[config.mk]
export PLATFORM = ihp-sg13g2
export DESIGN_NAME = mem_access_fsm
export DESIGN_NICKNAME = d
export VERILOG_FILES = /design/src/rtl/BusTypes.sv /design/src/rtl/wait_timer.sv /design/src/rtl/mem_access_fsm.sv
export SDC_FILE = /design/constraint.sdc
export NUM_CORES = 1
export LEC_CHECK = 0
export ABC_CLOCK_PERIOD_IN_PS = 1720
export BUFFER_PORTS_ARGS = -buffer_cell sg13g2_buf_4
export CORE_MARGIN = 20
export CORE_UTILIZATION = 50
export CTS_CLUSTER_DIAMETER = 200
export DETAILED_ROUTE_END_ITERATION = 8
export PLACE_DENSITY = 0.77
export SLEW_MARGIN = 20
export SYNTH_ARGS = -nofsm -noshare
export SYNTH_HDL_FRONTEND = slang
export SYNTH_SLANG_ARGS = --single-unit
[constraint.sdc]
create_clock -name clk -period 1.72 [get_ports clk]
set_clock_uncertainty 0.1 [all_clocks]
set_input_delay 0.43 -clock clk [delete_from_list [all_inputs] [get_ports clk]]
set_output_delay 0.43 -clock clk [all_outputs]
set_load 0.02 [all_outputs]
[src/rtl/BusTypes.sv]
// Shared types for the memory-access sequencer: FSM state encoding, operation
// encoding and the wait-counter width.
package BusTypes;

  typedef enum logic [2:0] {
    IDLE,
    RD_ADDR,
    RD_OFF,
    RD_DATA,
    MEM_REQ,
    WB,
    DONE
  } state_t;

  // OP_IDX: a <- (b)[c]; OP_AMEND: (a)[b] <- c
  typedef enum logic {
    OP_IDX   = 1'b0,
    OP_AMEND = 1'b1
  } op_t;

  localparam int TMR_W = 16;

endpackage

[src/rtl/wait_timer.sv]
// Counts enabled cycles and flags the cycle in which the count reaches the limit.
// A limit of zero never expires.
module wait_timer
  import BusTypes::*;
#(
  parameter int W = TMR_W
) (
  input  logic         clk,
  input  logic         r,
  input  logic         clear,
  input  logic         enable,
  input  logic [W-1:0] limit,
  output logic         expired
);

  logic [W-1:0] count;

  always_ff @(posedge clk) begin
    if (r) begin
      count <= '0;
    end else if (clear) begin
      count <= '0;
    end else if (enable && (count != '1)) begin
      count <= count + 1'b1;
    end
  end

  // Count starts at 0 in the first enabled cycle, so limit-1 marks the limit-th cycle.
  assign expired = enable && (limit != '0) && (count >= limit - 1'b1);

endmodule

[src/rtl/mem_access_fsm.sv]
// Sequencer for array index/amend: reads operand registers, issues one memory
// request with optional timeout, and writes the loaded word back for index ops.
module mem_access_fsm
  import BusTypes::*;
#(
  parameter int DATA_W  = 32,
  parameter int SEL_W   = 3,
  parameter int TIMEOUT = 16
) (
  input  logic              clk,
  input  logic              r,
  input  logic              start,
  input  logic              op,
  input  logic [SEL_W-1:0]  regA,
  input  logic [SEL_W-1:0]  regB,
  input  logic [SEL_W-1:0]  regC,
  input  logic [DATA_W-1:0] reg_out_bus,
  output logic [SEL_W-1:0]  reg_sel,
  output logic              reg_we,
  output logic [DATA_W-1:0] reg_wdata,
  output logic              mem_req,
  output logic              mem_we,
  output logic [DATA_W-1:0] mem_addr,
  output logic [DATA_W-1:0] mem_off,
  output logic [DATA_W-1:0] mem_wdata,
  input  logic              mem_ack,
  input  logic [DATA_W-1:0] mem_rdata,
  output logic              busy,
  output logic              finished,
  output logic              err
);

  state_t            state, next;
  op_t               op_q;
  logic [SEL_W-1:0]  a_q, b_q, c_q;
  logic [DATA_W-1:0] addr_q, off_q, wdata_q, rdata_q;
  logic              timed_out_q;
  logic              tmr_clr, tmr_en, tmr_expired;

  wait_timer #(.W(TMR_W)) u_wait_timer (
    .clk     (clk),
    .r       (r),
    .clear   (tmr_clr),
    .enable  (tmr_en),
    .limit   (TMR_W'(TIMEOUT)),
    .expired (tmr_expired)
  );

  // NOTE: sequential state uses non-blocking assignments so every flop samples
  // pre-edge values regardless of process ordering.
  always_ff @(posedge clk) begin
    if (r) state <= IDLE;
    else   state <= next;
  end

  always_ff @(posedge clk) begin
    if (r) begin
      op_q        <= OP_IDX;
      a_q         <= '0;
      b_q         <= '0;
      c_q         <= '0;
      addr_q      <= '0;
      off_q       <= '0;
      wdata_q     <= '0;
      rdata_q     <= '0;
      timed_out_q <= 1'b0;
    end else begin
      case (state)
        IDLE: if (start) begin
          op_q        <= op_t'(op);
          a_q         <= regA;
          b_q         <= regB;
          c_q         <= regC;
          timed_out_q <= 1'b0;
        end
        RD_ADDR: addr_q  <= reg_out_bus;
        RD_OFF:  off_q   <= reg_out_bus;
        RD_DATA: wdata_q <= reg_out_bus;
        MEM_REQ: begin
          if (mem_ack)          rdata_q     <= mem_rdata;
          else if (tmr_expired) timed_out_q <= 1'b1;
        end
        default: ;
      endcase
    end
  end

  // NOTE: every output gets a default before the case so no path can infer a latch.
  always_comb begin
    next      = state;
    reg_sel   = '0;
    reg_we    = 1'b0;
    reg_wdata = '0;
    mem_req   = 1'b0;
    mem_we    = 1'b0;
    mem_addr  = '0;
    mem_off   = '0;
    mem_wdata = '0;
    busy      = (state != IDLE);
    finished  = 1'b0;
    err       = 1'b0;
    tmr_en    = 1'b0;
    tmr_clr   = 1'b1;
    case (state)
      IDLE:    if (start) next = RD_ADDR;
      RD_ADDR: begin
        reg_sel = (op_q == OP_IDX) ? b_q : a_q;
        next    = RD_OFF;
      end
      RD_OFF: begin
        reg_sel = (op_q == OP_IDX) ? c_q : b_q;
        next    = (op_q == OP_IDX) ? MEM_REQ : RD_DATA;
      end
      RD_DATA: begin
        reg_sel = c_q;
        next    = MEM_REQ;
      end
      MEM_REQ: begin
        mem_req   = 1'b1;
        mem_we    = (op_q == OP_AMEND);
        mem_addr  = addr_q;
        mem_off   = off_q;
        mem_wdata = (op_q == OP_AMEND) ? wdata_q : '0;
        tmr_en    = 1'b1;
        tmr_clr   = 1'b0;
        // An ack landing on the limit cycle still completes the access.
        if (mem_ack)          next = (op_q == OP_IDX) ? WB : DONE;
        else if (tmr_expired) next = DONE;
      end
      WB: begin
        reg_sel   = a_q;
        reg_we    = 1'b1;
        reg_wdata = rdata_q;
        next      = DONE;
      end
      DONE: begin
        finished = 1'b1;
        err      = timed_out_q;
        next     = IDLE;
      end
      default: next = IDLE;
    endcase
  end

endmodule
==> results of run 1 <==
[routing by layer]
layer	vias to the layer above	track usage [%]	part of all wire (%)
Metal4	4	0.3220	3.3
Metal2	3458	28.69	56
Metal5	-	0	0.065
Metal3	179	16.38	41
Metal1	3848	-	-
[cell usage in the layout, fill, tap and decap left out, types with 2 or more instances in the layout]
cell type  Yosys  routed
nor2b_1        7       5
nand2b_2       0       2
nor2b_2        0       2
a21oi_1      151     151
inv_1          9      10
and2_1       134      94
mux2_1         2       2
o21ai_1       13      13
nor2_1        10       8
nand2b_1       4       2
buf_8          5     169
and4_1         3       3
nor3_1        10       6
buf_1         43      87
nand4_1        7       7
or2_1          2       2
nor3_2         1       5
inv_2          1       2
nand3_1       13      13
a221oi_1       2       2
dfrbpq_1     158     157
tiehi          1     158
buf_16         0      32
nor2_2         2       4
buf_4          3      94
nor4_1         6       6
nand2_1      283     283
buf_2         21       5
and3_1         3       2
and2_2         0      40
nand3b_1       3       3
[how the worst max path moves through the flow]
stage             start       endpoint  slack, ps  depth (start not counted)
2_1_floorplan  state[1]  mem_wdata[22]        230                          8
3_5_place_dp   state[2]    mem_off[24]         90                          7
5_1_grt        state[2]  mem_wdata[15]       -210                          7
6_report       state[2]  mem_wdata[15]       -120                          7
3_3_place_gp   state[2]   mem_addr[22]        100                          7
4_1_cts        state[2]   mem_wdata[3]       -110                          7
[stage by stage]
stage / total power, mW / cells / hold WS (ps) / cell area [um2] / setup slack [ps]
5_1_grt: 10.91 / 1376 / 108.3 / 22160 / -212.8
6_report: 10.60 / 1376 / 129.0 / 22160 / -122.2
3_3_place_gp: 6.316 / 1308 / 184.1 / 18490 / 97.27
4_1_cts: 10.47 / 1372 / 113.5 / 21410 / -112.4
2_1_floorplan: 5.952 / 1059 / 165.5 / 15200 / 227.0
3_5_place_dp: 6.340 / 1309 / 189.7 / 18490 / 90.02
[timing repair]
action,CTS,global route
cloned,0,0
setup endpoints to repair,134,135
pin swaps,16,13
setup buffers,12,6
resized for setup,159,94
[registers in the layout, summed over array words and instances (netlist names)]
| register | count |
|---|---|
| c_q | 3 |
| timed_out_q | 1 |
| off_q | 32 |
| addr_q | 32 |
| rdata_q | 32 |
| state | 3 |
| a_q | 3 |
| op_q | 1 |
| u_wait_timer.count | 16 |
| b_q | 3 |
| wdata_q | 32 |
[power by group]
group,switching (mW),internal (mW)
registers,0.0973,5.32
logic,0.632,0.558
clock network,1.24,2.76
[logic make-up (layout without fill, tap and decap cells)]
logic type	Yosys count	in the layout	synth area share, %
AO/OA/AOI/OAI	167	167	10.88
XOR/XNOR	1	1	0.1032
buffers and inverters	82	399	5.123
flip-flops	158	158	55.05
multiplexers	2	2	0.2581
other	1	158	0.05161
AND/OR/NAND/NOR	491	491	28.54
[worst min-delay path: stages]
cell and delay [ps]:
buf_4 60, nand2_1 30, a21oi_1 50
[cell type report]
class                   instances  area (um2)
clock buffers                  49        1504
multi-input cells             661        5721
repair buffers                338        5975
tie cells                     158        1147
clock inverters                 2       10.89
flip-flops and latches        158        7742
inverters                      10       58.06
fillers                       980        5071
==> results by group, run 1 <==
Worst setup path
  • CP Cell Sequence: nor2b_2 > nor2b_2 > and2_2 > buf_8 > buf_1 > and2_1 > buf_8
  • Worst Path Required: ~1200 ps
  • R2R Setup Slk: 170 ps
  • Crit Path Class: reg2out
  • Slowest CP cell: dfrbpq_1
  • Worst Path Buf+Inv: 3
  • Worst r2r src: state[1]
  • Critical path's largest stage delay: roughly 180 ps
  • Top delay family on crit path: simple AND/OR/NAND/NOR gates
  • Crit Path Max Fanout: 8
  • Type of origin of the critical path: register
  • Crit. End Element: output pin
  • Worst reg2reg path depth: 8
  • R2r endpoint: addr_q[13]
  • Worst EP arrival: ~1300 ps

Clocking
  • Max Root-Sink Buffers: 3
  • Clk root buf: buf_8
  • Hold-fix buffers, CTS: 0
  • Clock Latency Late Sink: about 370 ps
  • H-tree Lvls: 5
  • Worst-path clk slew: ~30 ps
  • Total clock sinks: between 150 and 200
  • Cts bufs inserted: 49
  • CTS tree: done

Route
  • Metal3 wire length: between 15 and 20 mm
  • Wirelength per Cell: approximately 27 um
  • WL Metal2: roughly 20 mm
  • Metal4 WL: 1.198 mm
  • Via count: 7489
  • Post-Route WL: about 37 mm
  • Post-route ant nets: 0
  • DRC: 0
  • Drt pass-1 iters: 4
  • Vias per inst: roughly 5.4
  • DRT iter0 DRCs: 483

Die
  • Die height: 207.7 um
  • Core Region: 27230 um2
  • Overall die area: 43140 um2
  • # IOs: about 220
  • Initial Util: between 50% and 60%
  • Cell Rows: 43
  • DIE WIDTH: 207.7 um
  • N_taps: 0

Logic synthesis
  • Top cell type's share of synthesized area: approximately 55%
  • Syn. warnings: 1
  • Yosys reg bits: between 150 and 200
  • Post-synth top flop: dfrbpq_1
  • Synth Instances: ~900
  • Synth Area per Inst: 15.59 um2
  • Sequential share of the synthesized area: between 50% and 60%
  • Most common library cells after synthesis: nand2_1, dfrbpq_1, a21oi_1
  • Mapped Area: 14060 um2
  • Cell with the most instances after synthesis: nand2_1
  • Top post-synthesis cells by area: dfrbpq_1, nand2_1, a21oi_1
  • Synth cell types: 32
  • Synth area leader: dfrbpq_1

Timing
  • Worst-Margin Slew: about 470 ps
  • Final min period: ~1800 ps
  • # setup viols final: 118
  • Max Clock Freq: 542.8 MHz
  • Hold violation count in the final report: 0
  • Final period util: 107.1%
  • Worst setup margin: -122.2 ps
  • RSZ-0062 raised after global routing: true
  • Max-slew violation count: 0
  • Max-Slew Margin vs Limit: 81.37%
  • Final TNS setup: -6988 ps
  • Max-fanout violation count: 1

GRT
  • Vias in the first global route: 7771
  • First-pass GRT wire length: around 54 mm
  • Grt total ovfl: 0
  • Gr usage total: 11.00%
  • Initial antenna violation count: 0
  • Pin count of the biggest net entering global routing: 17

Worst hold path
  • Worst Hold Class: in2reg
  • HP Start: regC[1]
  • Hold depth: 3
  • Hold worst-path end: c_q[1]

Power
  • Leakage Power: between 500 and 600 nW
  • Power density over the cells: between 400 and 500 nW/um2
  • Maximum VDD drop: 9.653 mV

Place
  • Port Buf Inserts: between 200 and 250
  • Detailed placement HPWL: approximately 26 mm
  • GPL Wtd Cong: between 0.5 and 0.6

Status
  • Status: finished with violations
  • Failing checks: max-fanout violations, negative setup slack

Layout
  • Core Util, Final: between 80% and 90%
  • Ant. Diodes: 0
  • # nets final: roughly 1500
  • Share of cells above drive strength 1: a little over a quarter
  • Synth-to-layout area growth: 57.57%

Job
  • Max-Cap Viols: 0
No activity file was read; power rests on OpenSTA's default activity.
==> inputs of run 2 (changes only) <==
- REMOVE_ABC_BUFFERS: not set -> 1
==> results by group, run 2 (synthesized netlist as in run 1, its figures left out) <==
Status
  • Status: finished with violations
  • Failing checks: max-fanout violations, negative setup slack

Worst hold path
  • HP Start: regA[2]
  • Hold worst-path end: a_q[2]
  • Hold depth: 3 (unchanged)
  • Worst Hold Class: in2reg

Route
  • Via count: 7626 (+1.8%)
  • DRT iter0 DRCs: 447 (-7.5%)
  • Vias per inst: 5.482 (+0.73%)
  • DRC: 0 (unchanged)
  • Post-route ant nets: 0 (unchanged)
  • Wirelength per Cell: 27.04 um (+1.3%)
  • Drt pass-1 iters: 5 (+1)
  • Post-Route WL: 37.61 mm (+2.4%)

Worst setup path
  • Worst r2r src: state[2]
  • Worst Path Required: 1190 ps (about the same)
  • Crit. End Element: output pin
  • Type of origin of the critical path: register
  • Worst reg2reg path depth: 18 (+10)
  • Crit Path Class: reg2out
  • R2r endpoint: state[1]
  • Crit Path Max Fanout: 8 (unchanged)
  • R2R Setup Slk: -190 ps (-360 ps)
  • Worst EP arrival: 1440 ps (+130 ps)

GRT
  • Pin count of the biggest net entering global routing: 17 (unchanged)
  • Grt total ovfl: 0 (unchanged)
  • Gr usage total: 11.24% (+0.24 points)
  • First-pass GRT wire length: 55.25 mm (+2.8%)
  • Vias in the first global route: 7745 (-0.33%)
  • Initial antenna violation count: 0 (unchanged)

Die
  • Overall die area: 43140 um2 (unchanged)
  • N_taps: 0 (unchanged)
  • Cell Rows: 43 (unchanged)
  • Core Region: 27230 um2 (unchanged)
  • DIE WIDTH: 207.7 um (unchanged)
  • Initial Util: 51.64% (unchanged)
  • # IOs: 215 (unchanged)
  • Die height: 207.7 um (unchanged)

Clocking
  • Clock Latency Late Sink: 370 ps (about the same)
  • H-tree Lvls: 5 (unchanged)
  • CTS tree: done
  • Clk root buf: buf_8
  • Max Root-Sink Buffers: 3 (unchanged)
  • Total clock sinks: 158 (unchanged)
  • Worst-path clk slew: 20 ps (about the same)
  • Cts bufs inserted: 49 (unchanged)

Layout
  • # nets final: 1469 (+1.0%)
  • Share of cells above drive strength 1: 25.95% (-0.14 points)
  • Non-Filler Instances: 1391 (+1.1%)
  • Finished layout cell area: 22480 um2 (+1.4%)
  • Most frequent cells in the layout: nand2_1, buf_8, tiehi
  • Most common cell after layout, fill and taps aside: nand2_1
  • Synth-to-layout area growth: 59.86%
  • Area of the multi-input gates: 5688 um2 (-0.57%)
  • Register area: 7746 um2 (about the same)
  • Layout fillers: 984 (+0.41%)
  • Ant. Diodes: 0 (unchanged)

Power
  • Power density over the cells: 476.7 nW/um2 (-0.38%)
  • Leakage Power: 552.3 nW (-3.2%)
  • Maximum VDD drop: 20.05 mV (+110%)
  • Total chip power: 10.72 mW (+1.1%)

Timing
  • Final period util: 114.3% (+7.2 points)
  • Worst setup margin: -246.4 ps (-124.3 ps)
  • Hold violation count in the final report: 0 (unchanged)
  • Final min period: 1966 ps (+124.3 ps)
  • # setup viols final: 129 (+9.3%)
  • Worst-Margin Slew: 432.8 ps (-34.33 ps)
  • Worst hold margin: 129.3 ps (+0.3290 ps)
  • RSZ-0062 raised after global routing: true
  • Max Clock Freq: 508.5 MHz (-6.3%)
  • Max-fanout violation count: 1 (unchanged)
  • Max-slew violation count: 0 (unchanged)
  • Max-Slew Margin vs Limit: 82.74% (+1.4 points)

Job
  • Max-Cap Viols: 0 (unchanged)

Place
  • GPL Wtd Cong: 0.5732 (-2.9%)
  • Pre-CTS setup slack: 24.39 ps (-65.62 ps)
  • DP Area: 18490 um2 (about the same)
  • Placed cells: 1302 (-0.53%)
  • Port Buf Inserts: 214 (unchanged)
  • Detailed placement HPWL: 26.72 mm (+1.4%)
run 2: cell count changes in the layout (fill, tap and decap cells not counted), moves of 2 or more:
cell,previous run,this run
and2_1,94,109
nand2b_1,2,4
dfrbpq_2,1,3
buf_2,5,12
and2_2,40,25
dfrbpq_1,157,155
nand2b_2,2,0
buf_8,169,179
buf_16,32,34
buf_4,94,91
run 2: where the power goes:
group	switching, mW	internal (mW)	total, mW
clock network	1.24	2.76	4.00
logic	0.670	0.628	1.30
registers	0.0981	5.32	5.42
run 2: worst max path at each step:
stage | start | end | slack [ps] | cells past startpoint
detailed placement | state[2] | mem_addr[23] | 20 | 7
global route | state[2] | mem_wdata[3] | -330 | 7
CTS | state[2] | mem_wdata[3] | -160 | 6
global placement | state[2] | mem_addr[23] | 80 | 7
finish | state[2] | mem_wdata[3] | -250 | 7
floorplan | state[2] | mem_wdata[0] | -1300 | 4
run 2: critical path, stage by stage (launching register included):
cell,delay (ps)
dfrbpq_2,180
nor2b_2,110
buf_1,80
nor2b_2,130
and2_2,230
buf_8,130
and2_1,120
buf_8,90
run 2: per-layer routing:
metal	GRT usage (%)	up-vias	wire, um
Metal1	-	3875	-
Metal2	28.81	3504	19950
Metal3	17.25	243	16170
Metal4	0.1870	4	1442
Metal5	0	-	40
run 2: layout make-up:
cell class	count	share of cell area [%]
clock buffers	49	6.691
clock inverters	2	0.04843
inverters	10	0.3067
multi-input cells	661	25.30
flip-flops and latches	158	34.46
tie cells	158	5.101
repair buffers	353	28.09
run 2: stage by stage:
| step | setup TNS [ps] | util (%) |
|---|---|---|
| after floorplan | -102890 | - |
| after global placement | 0 | 67.84 |
| after detailed placement | 0 | 67.92 |
| after CTS | -10980 | 80.30 |
| after global routing | -30950 | 82.55 |
| final | -20080 | 82.55 |
run 2: what timing repair did:
item                                    4_1_cts  5_1_grt
resized for setup                           192       67
endpoints found under the setup margin      137      141
hold buffers                                  0        0
pin swaps                                    22       10
setup buffers                                36       11
hold endpoints to repair                      0        0
==> inputs of run 3 (changes only) <==
- ABC_AREA: not set -> 1
- CTS_CLUSTER_DIAMETER: 200 -> not set
==> results by group, run 3 <==
Status
  • Status: finished with violations
  • Failing checks: max-fanout violations, negative setup slack

Timing
  • # setup viols final: 92 (-29%)
  • Max Clock Freq: 560.8 MHz (+10%)
  • Final min period: 1783 ps (-183.2 ps)
  • Worst hold margin: 122.7 ps (-6.669 ps)
  • Final period util: 103.7% (-11 points)
  • Max-fanout violation count: 1 (unchanged)
  • Max-Slew Margin vs Limit: 90.57% (+7.8 points)
  • Worst setup margin: -63.24 ps (+183.2 ps)
  • RSZ-0062 raised after global routing: true
  • Hold violation count in the final report: 0 (unchanged)
  • Worst-Margin Slew: 236.5 ps (-196.3 ps)
  • Max-slew violation count: 0 (unchanged)
  • Final TNS setup: -2209 ps (+17870 ps)

Place
  • Port Buf Inserts: 214 (unchanged)
  • GPL Wtd Cong: 0.5742 (+0.17%)
  • Pre-CTS setup slack: 59.57 ps (+35.18 ps)
  • Detailed placement HPWL: 24.87 mm (-6.9%)

Die
  • Cell Rows: 42 (-2.3%)
  • Die height: 204.4 um (-1.6%)
  • Initial Util: 51.82% (+0.18 points)
  • Core Region: 26060 um2 (-4.3%)
  • # IOs: 215 (unchanged)
  • N_taps: 0 (unchanged)
  • DIE WIDTH: 204.4 um (-1.6%)
  • Overall die area: 41760 um2 (-3.2%)

Worst setup path
  • Top delay family on crit path: buffers and inverters
  • Worst Path Buf+Inv: 5 (+2)
  • Crit Path Class: reg2out
  • Crit. End Element: output pin
  • R2r endpoint: u_wait_timer.count[10]
  • CP Cell Sequence: inv_4 > nor2_2 > inv_2 > nor2_2 > inv_4 > buf_8 > nor2_1 > buf_4
  • Crit Path Max Fanout: 8 (unchanged)
  • Type of origin of the critical path: register
  • Worst EP arrival: 1250 ps (-190 ps)
  • R2R Setup Slk: -60 ps (+130 ps)
  • Critical path's largest stage delay: 230 ps (about the same)
  • Worst Path Required: 1190 ps (about the same)
  • Slowest CP cell: dfrbpq_2
  • Worst r2r src: u_wait_timer.count[0]
  • Worst reg2reg path depth: 11 (-7)

Worst hold path
  • Hold depth: 2 (-1)
  • HP Start: r
  • Hold worst-path end: state[2]
  • Worst Hold Class: in2reg

Clocking
  • Worst-path clk slew: 30 ps (about the same)
  • Cts bufs inserted: 49 (unchanged)
  • Total clock sinks: 158 (unchanged)
  • Clock Latency Late Sink: 370 ps (about the same)
  • H-tree Lvls: 5 (unchanged)
  • CTS tree: done
  • Hold-fix buffers, CTS: 0 (unchanged)
  • Clk root buf: buf_8
  • Max Root-Sink Buffers: 3 (unchanged)

GRT
  • Gr usage total: 10.32% (-0.91 points)
  • Initial antenna violation count: 0 (unchanged)
  • Grt total ovfl: 0 (unchanged)
  • Pin count of the biggest net entering global routing: 17 (unchanged)
  • Vias in the first global route: 7139 (-7.8%)
  • First-pass GRT wire length: 49.70 mm (-10%)

Logic synthesis
  • Yosys reg bits: 158 (unchanged)
  • Most common library cells after synthesis: dfrbpq_1, a21oi_1, o21ai_1
  • Synth cell types: 26 (-19%)
  • Top cell type's share of synthesized area: 57.31% (+2.3 points)
  • Synth Instances: 857 (-5.0%)
  • Synth Area per Inst: 15.76 um2 (+1.1%)
  • Synth area leader: dfrbpq_1
  • Post-synth top flop: dfrbpq_1
  • Cell with the most instances after synthesis: dfrbpq_1
  • Mapped Area: 13510 um2 (-3.9%)
  • Top post-synthesis cells by area: dfrbpq_1, a21oi_1, o21ai_1
  • Sequential share of the synthesized area: 57.31% (+2.3 points)
  • Syn. warnings: 1 (unchanged)

Route
  • Via count: 7195 (-5.7%)
  • Metal4 WL: 838 um (-42%)
  • Wirelength per Cell: 25.51 um (-5.6%)
  • Post-Route WL: 34.55 mm (-8.1%)
  • DRT iter0 DRCs: 474 (+6.0%)
  • Post-route ant nets: 0 (unchanged)
  • WL Metal2: 18.50 mm (-7.3%)
  • DRC: 0 (unchanged)
  • Drt pass-1 iters: 5 (unchanged)
  • Vias per inst: 5.314 (-3.1%)
  • Metal3 wire length: 15.21 mm (-6.0%)

Layout
  • Share of cells above drive strength 1: 34.34% (+8.4 points)
  • Most frequent cells in the layout: tiehi, dfrbpq_1, o21ai_1
  • # nets final: 1432 (-2.5%)
  • Synth-to-layout area growth: 62.00%
  • Core Util, Final: 83.95% (+1.4 points)
  • Ant. Diodes: 0 (unchanged)
  • Most common cell after layout, fill and taps aside: tiehi

Power
  • Power density over the cells: 568.0 nW/um2 (+19%)
  • Total chip power: 12.43 mW (+16%)
  • Maximum VDD drop: 13.21 mV (-34%)
  • Leakage Power: 504.3 nW (-8.7%)

Job
  • Max-Cap Viols: 0 (unchanged)
-- run 3: cell count changes after synthesis, sizes merged, moves of 4 or more --
cell,delta
nor2b,+57
nor2,+66
xnor2,+8
and2,-133
nand2,-259
a21oi,+4
nand4,-5
nor4,-5
o21ai,+131
buf,-11
inv,+118
-- run 3: area by class of cell --
class	instances	area [um2]
Tie cell	158	1147
Clock inverter	2	10.89
Sequential cell	158	7749
Inverter	128	749.3
Timing Repair Buffer	351	5650
Clock buffer	49	1504
Multi-Input combinational cell	508	5069
Fill cell	886	4182
-- run 3: worst max path at each step --
| stage | startpoint | end | slack (ps) | cells past startpoint |
|---|---|---|---|---|
| after floorplan | state[1] | reg_sel[0] | -1640 | 5 |
| after global placement | state[0] | reg_wdata[4] | 110 | 8 |
| after detailed placement | u_wait_timer.count[0] | u_wait_timer.count[9] | 60 | 11 |
| after CTS | state[1] | reg_sel[0] | -50 | 9 |
| after global routing | u_wait_timer.count[0] | u_wait_timer.count[10] | -200 | 11 |
| final | state[0] | reg_wdata[19] | -60 | 8 |
-- run 3: cells by family after synthesis --
family	after synthesis	synth area share, %
AO/OA/AOI/OAI	302	20.81
AND/OR/NAND/NOR	197	12.14
buffers and inverters	190	8.718
flip-flops	158	57.31
XOR/XNOR	9	0.9672
other	1	0.05373
-- run 3: worst reg2reg max path, stage delays in order, from the launching register on --
cell and delay, ps:
dfrbpq_2 190, nand2_2 70, nor3_2 130, nand4_1 210, nor3_2 140, nand4_1 200
nor3_2 140, nand3_1 160, nand2_2 100, buf_2 110, nand2_2 50, a21oi_2 50
-- run 3: what timing repair did --
action | CTS | global route
pin swaps | 9 | 15
endpoints found under the setup margin | 132 | 148
resized for setup | 196 | 113
setup buffers | 14 | 16
-- run 3: per-layer routing --
| metal | part of all wire, % | track usage [%] |
|---|---|---|
| Metal2 | 54 | 25.66 |
| Metal3 | 44 | 16.63 |
| Metal4 | 2.4 | 0 |
| Metal5 | 0 | 0 |
-- run 3: per-stage QoR --
stage          area, um2  std cells
3_5_place_dp       18120       1276
2_1_floorplan      14170        952
4_1_cts            20940       1340
5_1_grt            21880       1354
6_report           21880       1354
3_3_place_gp       18120       1276
-- run 3: power by group --
group	internal [mW]	switching [mW]
logic	1.05	1.23
registers	5.95	0.202
clock network	2.76	1.23
